**src/rtl/crossbar_alloc.sv**
```systemverilog
// Wormhole switch allocator. Each output port has its own round-robin arbiter.
// An output stays locked to its winning input from the head flit through the
// tail flit. The allocator drives crossbar select lines and per-input grants.
module crossbar_alloc #(
  parameter  int PORTS = 4,
  localparam int DW    = $clog2(PORTS)
) (
  input  logic                      clk,
  input  logic                      rst,
  input  logic [PORTS-1:0]          req_i,
  input  logic [PORTS-1:0][DW-1:0]  dest_i,
  input  logic [PORTS-1:0]          tail_i,
  input  logic [PORTS-1:0]          ready_i,
  output logic [PORTS-1:0][DW-1:0]  sel_o,
  output logic [PORTS-1:0]          sel_valid_o,
  output logic [PORTS-1:0]          gnt_o,
  output logic [PORTS-1:0]          lock_o
);

  typedef enum logic {
    ST_IDLE   = 1'b0,
    ST_LOCKED = 1'b1
  } state_t;

  // Successor modulo PORTS. This is written explicitly so that a
  // non-power-of-2 port count never produces an out-of-range pointer.
  function automatic logic [DW-1:0] next_idx(input logic [DW-1:0] x);
    return (x == DW'(PORTS - 1)) ? '0 : x + DW'(1);
  endfunction

  logic [PORTS-1:0] w_xfer;

  generate
    for (genvar gi = 0; gi < PORTS; gi++) begin : g_out
      state_t           r_st, w_st_next;
      logic [DW-1:0]    r_owner, w_owner_next;
      logic [DW-1:0]    r_ptr, w_ptr_next;
      logic [PORTS-1:0] w_cand;
      logic             w_found;
      logic [DW-1:0]    w_winner;
      logic [DW-1:0]    w_sel;
      logic             w_sel_valid;

      // Build the set of inputs whose current flit targets this output.
      always_comb begin
        for (int i = 0; i < PORTS; i++) begin
          w_cand[i] = req_i[i] && (dest_i[i] == DW'(gi));
        end
      end

      // Scan the candidates in rotating order, starting at the priority pointer.
      always_comb begin
        int idx;
        w_found  = 1'b0;
        w_winner = '0;
        for (int k = 0; k < PORTS; k++) begin
          idx = int'(r_ptr) + k;
          if (idx >= PORTS) idx = idx - PORTS;
          if (!w_found && w_cand[idx]) begin
            w_found  = 1'b1;
            w_winner = DW'(idx);
          end
        end
      end

      // Compute the crossbar select for this output and the next lock/owner/pointer.
      always_comb begin
        w_st_next    = r_st;
        w_owner_next = r_owner;
        w_ptr_next   = r_ptr;
        w_sel        = '0;
        w_sel_valid  = 1'b0;
        case (r_st)
          ST_IDLE: begin
            if (w_found) begin
              w_sel       = w_winner;
              w_sel_valid = 1'b1;
              if (ready_i[gi] && tail_i[w_winner]) begin
                w_ptr_next = next_idx(w_winner);
              end else begin
                // Once chosen, the winner keeps the output even if it stalls on its head flit.
                w_st_next    = ST_LOCKED;
                w_owner_next = w_winner;
              end
            end
          end
          ST_LOCKED: begin
            // The output is valid only while the owner still presents a flit for this output.
            w_sel       = r_owner;
            w_sel_valid = w_cand[r_owner];
            if (w_sel_valid && ready_i[gi] && tail_i[r_owner]) begin
              w_st_next  = ST_IDLE;
              w_ptr_next = next_idx(r_owner);
            end
          end
          default: w_st_next = ST_IDLE;
        endcase
      end

      // Hold the per-output lock state, owner and priority pointer.
      always_ff @(posedge clk or posedge rst) begin
        if (rst) begin
          r_st    <= ST_IDLE;
          r_owner <= '0;
          r_ptr   <= '0;
        end else begin
          r_st    <= w_st_next;
          r_owner <= w_owner_next;
          r_ptr   <= w_ptr_next;
        end
      end

      assign sel_o[gi]       = w_sel;
      assign sel_valid_o[gi] = w_sel_valid;
      assign lock_o[gi]      = (r_st == ST_LOCKED);
      assign w_xfer[gi]      = w_sel_valid && ready_i[gi];
    end
  endgenerate

  // Return a grant to each input whose flit crosses the crossbar this cycle.
  always_comb begin
    gnt_o = '0;
    for (int o = 0; o < PORTS; o++) begin
      for (int i = 0; i < PORTS; i++) begin
        if (w_xfer[o] && (sel_o[o] == DW'(i))) gnt_o[i] = 1'b1;
      end
    end
  end

endmodule

```
**config.mk**
```make
export PLATFORM = ihp-sg13g2
export DESIGN_NAME = crossbar_alloc
export DESIGN_NICKNAME = d
export VERILOG_FILES = /design/src/rtl/crossbar_alloc.sv
export SDC_FILE = /design/constraint.sdc
export NUM_CORES = 1
export LEC_CHECK = 0
export BUFFER_PORTS_ARGS = -buffer_cell sg13g2_buf_2
export CAP_MARGIN = 10
export CORE_ASPECT_RATIO = 1.5
export CORE_MARGIN = 25
export CORE_UTILIZATION = 60
export DETAILED_ROUTE_END_ITERATION = 6
export GPL_TIMING_DRIVEN = 0
export PLACE_DENSITY = 0.85
export SYNTH_ARGS = -nofsm -noshare
export SYNTH_HDL_FRONTEND = slang
export SYNTH_SLANG_ARGS = --single-unit
```
**constraint.sdc**
```tcl
create_clock -name clk -period 4.2 [get_ports clk]
set_input_delay 0.21 -clock clk [delete_from_list [all_inputs] [get_ports clk]]
set_output_delay 0.21 -clock clk [all_outputs]
set_load 0.01 [all_outputs]
```
==> summary.txt, run 1 <==
Timing
  – Setup TNS: 0 ns
  – Slew @ Worst Pin: 0.357 ns
  – Final Hold Viols: 0
  – Max-fanout violation count: 0
  – Final setup violation count: 0
  – Final Max Tran Viols: 0
  – Final worst path period share: 45.6%
  – Highest Clock Rate: 0.522 GHz
  – Crit path time final: 1.92 ns
  – Unrepaired setup endpoints after global routing: no
  – Max-slew headroom: 85.8%
  – WHS: 0.247 ns
  – Final Skew: 0.000364 ns

Critical path
  – CP max stage delay: 0.29 ns
  – CP Capture Type: output port
  – CP max-delay cell: o21ai_1
  – CP arrival: 1.71 ns
  – Reg2reg path depth: 8
  – Top cell by count, worst path: o21ai_1
  – Setup crit start kind: input port
  – Crit-path max FO: 6
  – Cells along the critical path: buf_2, nand3b_1, o21ai_1, a21oi_1, o21ai_1, o21ai_1, nand2b_1, nand4_1, buf_2
  – Crit Path Class: input port to output port
  – Required time of the critical path: 3.99 ns

Placement
  – Port buffer count: 37
  – Placed insts: 332
  – HPWL after detailed placement: 7240 um
  – Placer Congestion: 0.515

Layout
  – Antenna cells: 0
  – Final std cells w/o fill: 337
  – Commonest non-fill, non-tap cell in the layout: buf_2
  – Final net count: 361
  – Filler cells: 326
  – Most frequent cells in the layout: buf_2 (38), o21ai_1 (27), inv_1 (26), nand2_1 (25), buf_1 (25)
  – Area grow syn2layout: 12.6%
  – Share of post-route cells with drive strength above 1: 14.8%

Global route
  – Global-route wire length before repair: 14,000 um
  – Largest net degree at the start of global routing: 9
  – Vias in the first global route: 2,186
  – GRT Total Usage: 7.17%
  – Initial antenna violation count: 0
  – Remaining global-route overflow: 0

Run
  – Max-cap viol count: 0

Power
  – Net Sw Frac: 31.9%
  – Sequential share of power: 43.1%
  – Power share of the clock group: 9.4%
  – Tot Pwr: 917 uW
  – Worst vdd ir: 1950 uV
  – Net switching power: 293 uW
  – Combinational Power Share: 47.5%
  – PwrDens: 211 nW/um^2
  – Leakage: 130 nW
  – Int Power: 624 uW

Yosys
  – Netlist cell types: 29
  – Main flop type after synthesis: dfrbpq_1
  – Netlist Area Pre-Place: 3860 sq um
  – Area share of the largest cell type after synthesis: 25.4%
  – Cell taking the most area after synthesis: dfrbpq_1
  – Cells after synthesis: 284
  – Syn_area_per_cell: 13.6 sq um
  – Synth warnings: 1
  – Register area share after synthesis: 25.4%
  – Flops & latches, synth: 20
  – Largest cells by area after synthesis: dfrbpq_1 (25%), mux4_1 (11%), mux2_1 (8.9%)
  – Post-synthesis net count: 306

Route
  – Via count: 2,288
  – DRC viols: 0
  – Final ANT Viol Nets: 0
  – Vias per cell: 6.79
  – Initial drt markers: 271
  – Detailed Route WL: 8750 um
  – Drt wl/cell: 26.0 um
  – First drt pass iteration count: 5

Die
  – Total die area: 17,100 sq um
  – I/O pin count: 42
  – Chip width: 116 um
  – Taps Inserted: 0
  – Initial core utilization: 63.1%
  – Num rows: 25
  – Core box area: 6120 sq um
  – Die height: 148 um

Clocking
  – Root buf cell: buf_4
  – Clk slew on worst S/H paths: 0.04 ns
  – H-tree depth: 2
  – Post-CTS setup repair buffer count: 0
  – Clock sink count: 20
  – Number of CTS-inserted buffers: 5
  – CTS Hold Bufs: 0
  – Post-CTS sizing: 0
  – Latest clock arrival within the worst-skew pair: 0.19 ns
  – TritonCTS clock tree: done
  – Clock Path Buffers: 2

Worst hold path
  – Hold path cells: 3
  – Worst hold path class: input port to flip-flop

Status
  – Status: finished clean
## path summary, 6_finish.rpt
path | start | to | slack (ns)
setup / recovery | dest_i[0] | gnt_o[3] | 2.28
setup reg to reg | g_out[2].r_ptr[1] | g_out[2].r_ptr[0] | 2.55
min in group asynchronous | rst | g_out[2].r_st | 0.41
hold / removal | ready_i[2] | g_out[2].r_st | 0.25
hold reg to reg | g_out[0].r_ptr[0] | g_out[0].r_ptr[0] | 0.33
max in group asynchronous | rst | g_out[2].r_ptr[0] | 3.47
## metal layers
layer | wire length (um) | up-vias | GRT usage, % | share of wire (%)
Metal3 | 3200 | 122 | 9.11 | 37
Metal1 | - | 1118 | - | -
Metal4 | 655 | 2 | 0.358 | 7.5
Metal5 | 3 | - | 0 | 0.034
Metal2 | 4890 | 1046 | 20.8 | 56
## through the flow
step                area (sq um)  utilization (%)  setup WS [ns]
floorplan                   3860                -           2.58
global route                4350             71.1           2.11
CTS                         4350             71.1           2.29
global placement            4200             68.6           2.24
detailed placement          4280             69.9           2.21
finish                      4350             71.1           2.28
## synth_stat cells, types with 3 or more instances
master,instances
nor2b_1,16
mux4_1,11
nor2_1,14
inv_1,26
and2_1,6
a21oi_1,21
or2_1,4
a221oi_1,3
xnor2_1,4
o21ai_1,27
a22oi_1,7
and3_1,6
buf_4,4
nand4_1,8
xor2_1,4
mux2_1,19
nor3_1,3
dfrbpq_1,20
nand2_1,25
nand3b_1,8
nand2b_1,12
nand3_1,16
buf_1,14
## power by group through the flow
stage | combinational, mW | sequential, mW | clock (mW)
2_1_floorplan | 0.321 | 0.384 | 0
3_3_place_gp | 0.418 | 0.396 | 0
3_5_place_dp | 0.434 | 0.398 | 0
4_1_cts | 0.436 | 0.396 | 0.0892
5_1_grt | 0.480 | 0.402 | 0.0962
6_report | 0.436 | 0.396 | 0.0861
## layout make-up
class | count | area (sq um) | area share [%]
multi-input combinational | 218 | 2550 | 58.6
sequential | 20 | 980 | 22.5
inverter | 26 | 142 | 3.25
clock buffer | 5 | 72.6 | 1.67
timing repair buffer | 48 | 415 | 9.55
buffer | 20 | 192 | 4.42
## cell families (layout without fill, tap and decap cells)
family                    count (synthesis)  after routing  synth area share [%]
AOI/OAI and AO/OA                        59             59                  14.7
xor gates and xnor gates                  8              8                  3.00
muxes                                    30             30                  19.8
DFF                                      20             20                  25.4
buffers and inverters                    46             99                  8.64
and+or+nand+nor                         121            121                  28.5
## state kept, by name (all words and copies together) (netlist names)
name           flops
g_out.r_owner      8
g_out.r_ptr        8
g_out.r_st         4
## worst max-delay path: cells and delay by family
kind / cells / cell delay, ns
AOI/OAI and AO/OA: 4 / 0.80
buffers and inverters: 2 / 0.20
and+or+nand+nor: 3 / 0.50
(Power assumes the default switching activity.)
==> run 2, diff against run 1 <==
CORE_UTILIZATION = 58   (was 60)
PLACE_DENSITY = 0.83   (was 0.85)
clock period = 1.8 ns   (was 4.2 ns; I/O delays follow)
==> summary.txt, run 2 (synthesis results as in run 1) <==
Timing
  – Final setup violation count: 0 (unchanged)
  – Final Max Tran Viols: 0 (unchanged)
  – Highest Clock Rate: 0.609 GHz
  – Unrepaired setup endpoints after global routing: no
  – Final Skew: 0.00410 ns (+0.00373 ns)
  – Max-fanout violation count: 0 (unchanged)
  – Crit path time final: 1.64 ns
  – Slew @ Worst Pin: 0.325 ns (-0.0318 ns)
  – Setup TNS: 0 ns (unchanged)
  – Max-slew headroom: 87.0% (+1.3 points)
  – Final Hold Viols: 0 (unchanged)
  – WHS: 0.146 ns (-0.101 ns)
  – Setup slack after layout: 0.158 ns (-2.13 ns)
  – Final worst path period share: 91.2%

Global route
  – GRT Total Usage: 7.12% (-0.041 points)
  – Largest net degree at the start of global routing: 9 (unchanged)
  – Global-route wire length before repair: 14,100 um (+0.46%)
  – Initial antenna violation count: 0 (unchanged)
  – Vias in the first global route: 2,148 (-1.7%)
  – Remaining global-route overflow: 0 (unchanged)

Power
  – Leakage: 149 nW (+15%)
  – Worst vdd ir: 4470 uV (+130%)
  – Tot Pwr: 2.16 mW (+140%)
  – PwrDens: 492 nW/um^2 (+130%)

Critical path
  – Setup crit start kind: flip-flop
  – CP Capture Type: flip-flop
  – Crit Path Class: flip-flop to flip-flop
  – CP arrival: 1.72 ns (about the same)
  – Worst setup path startpoint: g_out[2].r_ptr[1]
  – Required time of the critical path: 1.88 ns (-2.11 ns)
  – CP max stage delay: 0.32 ns (+0.03 ns)
  – CP max-delay cell: mux4_1
  – WP buf/inv: 1 (-1)
  – R2r startpoint: g_out[2].r_ptr[1]
  – Largest delay contributor family on the critical path: compound AO/OA/AOI/OAI gates
  – Top cell by count, worst path: o21ai_1
  – Crit-path max FO: 4 (-2)
  – Cells along the critical path: inv_1, o21ai_1, a21oi_1, o21ai_1, mux4_1, nor2b_2, o21ai_1, mux2_1

Clocking
  – Post-CTS sizing: 0 (unchanged)
  – Clock Path Buffers: 2 (unchanged)
  – Post-CTS setup repair buffer count: 0 (unchanged)
  – Number of CTS-inserted buffers: 5 (unchanged)
  – Clock sink count: 20 (unchanged)
  – H-tree depth: 2 (unchanged)
  – CTS Hold Bufs: 0 (unchanged)
  – TritonCTS clock tree: done
  – Clk slew on worst S/H paths: 0.04 ns (about the same)
  – Latest clock arrival within the worst-skew pair: 0.19 ns (about the same)
  – Root buf cell: buf_4

Route
  – Drt wl/cell: 26.5 um (+1.9%)
  – Via count: 2,341 (+2.3%)
  – First drt pass iteration count: 5 (unchanged)
  – Vias per cell: 6.85 (+0.82%)
  – DRC viols: 0 (unchanged)
  – Detailed Route WL: 9050 um (+3.4%)
  – Final ANT Viol Nets: 0 (unchanged)
  – Wl on Metal2: 5090 um (+4.1%)
  – Metal3 WL: 3240 um (+1.3%)
  – DR WL Metal4: 708 um (+8.1%)
  – Initial drt markers: 298 (+10%)

Layout
  – Share of post-route cells with drive strength above 1: 14.9% (+0.075 points)
  – Final net count: 366 (+1.4%)
  – Commonest non-fill, non-tap cell in the layout: buf_2
  – Most frequent cells in the layout: buf_2 (39), buf_1 (29), o21ai_1 (27), inv_1 (26), nand2_1 (25)
  – Biggest regs: g_out.r_owner: 8 flops, g_out.r_ptr: 8 flops, g_out.r_st: 4 flops
  – Filler cells: 355 (+8.9%)
  – Area grow syn2layout: 13.6%
  – Antenna cells: 0 (unchanged)

Die
  – Taps Inserted: 0 (unchanged)
  – Initial core utilization: 59.8% (-3.3 points)
  – Total die area: 17,500 sq um (+2.1%)
  – Die height: 150 um (+1.1%)
  – I/O pin count: 42 (unchanged)
  – Core box area: 6460 sq um (+5.5%)
  – Chip width: 117 um (+0.97%)
  – Num rows: 26 (+4.0%)

Placement
  – HPWL after detailed placement: 7410 um (+2.4%)
  – Port buffer count: 37 (unchanged)
  – Placer Congestion: 0.503 (-2.2%)
  – Worst slack at placement: -0.00813 ns (-2.21 ns)

Status
  – Status: finished clean

Worst hold path
  – Hold path start: ready_i[2]
  – Worst hold path class: input port to flip-flop

Run
  – Max-cap viol count: 0 (unchanged)
run 2: cell count changes in the layout (fill, tap and decap cells not counted), sizes merged:
cell / delta
buf: +5
run 2: final cells by class:
| class | count | area, sq um | area share (%) |
|---|---|---|---|
| plain buffers | 19 | 185 | 4.21 |
| clock buffers | 5 | 72.6 | 1.65 |
| inverters | 26 | 142 | 3.22 |
| multi-input cells | 218 | 2550 | 58.1 |
| flip-flops and latches | 20 | 980 | 22.3 |
| repair buffers | 54 | 461 | 10.5 |
run 2: worst paths after layout:
kind                                  endpoint  slack [ns]  cells after the start
setup / recovery             g_out[2].r_ptr[0]        0.16                      8
hold / removal                   g_out[2].r_st        0.15                      3
setup reg to reg             g_out[2].r_ptr[0]        0.16                      8
hold reg to reg              g_out[0].r_ptr[0]        0.33                      1
max in group asynchronous  g_out[0].r_owner[0]        1.19                      4
min in group asynchronous        g_out[2].r_st        0.27                      3
run 2: routing by layer:
| layer | share of wire (%) | global-route usage, % |
|---|---|---|
| Metal2 | 56 | 21.2 |
| Metal3 | 36 | 8.84 |
| Metal4 | 7.8 | 0.192 |
| Metal5 | 0.099 | 0 |
run 2: worst reg2reg max path, stage by stage, from the launching register on:
cell and delay [ns]:
dfrbpq_1 0.20, inv_1 0.07, o21ai_1 0.10, a21oi_1 0.09, o21ai_1 0.28, mux4_1 0.32, nor2b_2 0.10, o21ai_1 0.16
mux2_1 0.20
run 2: power breakdown:
part	switching, mW	internal, mW
Sequential	0.119	0.812
Clock	0.106	0.102
Combinational	0.477	0.544
Total	0.702	1.46
run 2: metrics by stage:
stage          area, sq um  utilization (%)  cells
3_3_place_gp          4200             65.0    321
4_1_cts               4350             67.3    337
2_1_floorplan         3860                -    284
3_5_place_dp          4280             66.2    332
6_report              4390             67.9    342
5_1_grt               4390             67.9    342
==> run 3, diff against run 2 <==
CORE_MARGIN = unset   (was 25)
SETUP_SLACK_MARGIN = 0.4   (was unset)
==> summary.txt, run 3 (synthesis results as in run 1) <==
Clocking
  – CTS Hold Bufs: 0 (unchanged)
  – Clock sink count: 20 (unchanged)
  – TritonCTS clock tree: done
  – H-tree depth: 2 (unchanged)
  – Root buf cell: buf_4
  – Clock Path Buffers: 2 (unchanged)
  – Number of CTS-inserted buffers: 5 (unchanged)
  – Latest clock arrival within the worst-skew pair: 0.18 ns (about the same)
  – Clk slew on worst S/H paths: 0.04 ns (about the same)

Critical path
  – Crit-path max FO: 2 (-2)
  – CP arrival: 1.55 ns (-0.17 ns)
  – Required time of the critical path: 1.87 ns (about the same)
  – Register-to-register setup slack: 0.32 ns (+0.17 ns)
  – Crit Path Class: flip-flop to flip-flop
  – Worst setup path startpoint: g_out[2].r_ptr[1]
  – Reg2reg path depth: 9 (+1)
  – R2r startpoint: g_out[2].r_ptr[1]
  – CP Capture Type: flip-flop
  – Setup crit start kind: flip-flop
  – Setup crit end: g_out[2].r_ptr[1]
  – Reg-to-reg endpoint: g_out[2].r_ptr[1]

Layout
  – Share of post-route cells with drive strength above 1: 26.9% (+12 points)
  – Most frequent cells in the layout: buf_1 (66), buf_2 (48), o21ai_1 (27), inv_1 (21), nand2_1 (20)
  – Area grow syn2layout: 31.0%
  – Final std cells w/o fill: 398 (+16%)
  – Non-Filler Cell Area, Final: 5060 sq um (+15%)
  – Final net count: 422 (+15%)
  – Final core occ: 77.8% (+9.8 points)
  – Commonest non-fill, non-tap cell in the layout: buf_1
  – Biggest regs: g_out.r_owner: 8 flops, g_out.r_ptr: 8 flops, g_out.r_st: 4 flops
  – Antenna cells: 0 (unchanged)

Timing
  – Final Hold Viols: 0 (unchanged)
  – Final Skew: 0.000558 ns (-0.00354 ns)
  – Final setup violation count: 0 (unchanged)
  – Final worst path period share: 82.0% (-9.2 points)
  – Setup TNS: 0 ns (unchanged)
  – Slew @ Worst Pin: 0.264 ns (-0.0614 ns)
  – Max-fanout violation count: 0 (unchanged)
  – Unrepaired setup endpoints after global routing: yes
  – WHS: 0.138 ns (-0.00800 ns)
  – Highest Clock Rate: 0.677 GHz (+11%)
  – Max-slew headroom: 89.5% (+2.4 points)
  – Crit path time final: 1.48 ns (-0.166 ns)
  – Final Max Tran Viols: 0 (unchanged)

Die
  – Core box area: 6510 sq um (+0.73%)
  – Die height: 135 um (-10%)
  – Taps Inserted: 0 (unchanged)
  – Num rows: 26 (unchanged)
  – Total die area: 13,700 sq um (-22%)
  – Chip width: 102 um (-13%)
  – Initial core utilization: 59.4% (-0.43 points)
  – I/O pin count: 42 (unchanged)

Global route
  – GRT Total Usage: 9.46% (+2.3 points)
  – Largest net degree at the start of global routing: 9 (unchanged)
  – Remaining global-route overflow: 0 (unchanged)
  – Initial antenna violation count: 0 (unchanged)
  – Global-route wire length before repair: 14,400 um (+2.6%)
  – Vias in the first global route: 2,204 (+2.6%)

Placement
  – HPWL after detailed placement: 6740 um (-9.1%)
  – Port buffer count: 37 (unchanged)
  – Placed Area: 4280 sq um (unchanged)
  – Placed insts: 332 (unchanged)
  – Placer Congestion: 0.529 (+5.1%)

Route
  – DRC viols: 0 (unchanged)
  – DR WL Metal4: 1090 um (+54%)
  – Wl on Metal2: 5390 um (+5.9%)
  – Metal3 WL: 3390 um (+4.5%)
  – Initial drt markers: 297 (-0.34%)
  – Via count: 2,639 (+13%)
  – Detailed Route WL: 9890 um (+9.3%)
  – Vias per cell: 6.63 (-3.1%)
  – First drt pass iteration count: 4 (-1)
  – Final ANT Viol Nets: 0 (unchanged)
  – Drt wl/cell: 24.9 um (-6.1%)

Power
  – Leakage: 128 nW (-14%)
  – Worst vdd ir: 8390 uV (+88%)
  – PwrDens: 469 nW/um^2 (-4.7%)

Run
  – Max-cap viol count: 0 (unchanged)

Status
  – Status: finished clean

Worst hold path
  – Worst hold path class: input port to flip-flop
==> run 3: cell count changes in the layout (fill, tap and decap cells not counted), sizes merged <==
| cell | delta |
|---|---|
| buf | +56 |
==> run 3: area by class of cell <==
| class | instances | area (sq um) |
|---|---|---|
| multi-input cells | 218 | 2650 |
| fillers | 286 | 1450 |
| flip-flops and latches | 20 | 994 |
| repair buffers | 109 | 951 |
| plain buffers | 20 | 236 |
| inverters | 26 | 154 |
| clock buffers | 5 | 72.6 |
==> run 3: critical path, cell delays in order, from the launching register on <==
cell and delay (ns):
dfrbpq_2 0.20, inv_4 0.03, o21ai_1 0.08, a21oi_1 0.09, o21ai_1 0.14, buf_2 0.12
mux4_1 0.24, nor2b_2 0.10, o21ai_1 0.17, mux2_1 0.20
==> run 3: through the flow <==
stage	setup WS, ns	power, mW
floorplan	0.296	1.64
global route	0.221	2.51
finish	0.324	2.38
detailed placement	-0.0786	1.93
CTS	0.355	2.25
global placement	-0.00456	1.89
==> run 3: layer usage <==
metal	vias up	global-route usage, %	part of all wire, %
Metal3	174	10.7	34
Metal2	1217	29.9	54
Metal5	-	0	0.23
Metal4	3	0.444	11
Metal1	1245	-	-
==> run 3: worst min path at each step <==
stage                                  from                 to  slack (ns)  cells after the start
after floorplan                  ready_i[2]      g_out[2].r_st        0.22                      2
after global placement           ready_i[2]      g_out[2].r_st        0.31                      3
after detailed placement  g_out[0].r_ptr[0]  g_out[0].r_ptr[0]        0.32                      1
after CTS                        ready_i[2]      g_out[2].r_st        0.12                      3
after global routing             ready_i[2]      g_out[2].r_st        0.12                      3
final                            ready_i[2]      g_out[2].r_st        0.14                      3
==> run 3: repair_timing <==
action,4_1_cts,5_1_grt
pin swaps,22,30
setup buffers,38,23
resized for setup,29,30
gates cloned,0,0
setup endpoints to repair,24,24
==> run 3: where the power goes <==
part           internal (mW)  switching (mW)
logic                  0.682           0.557
clock network          0.102          0.0971
registers              0.825           0.112
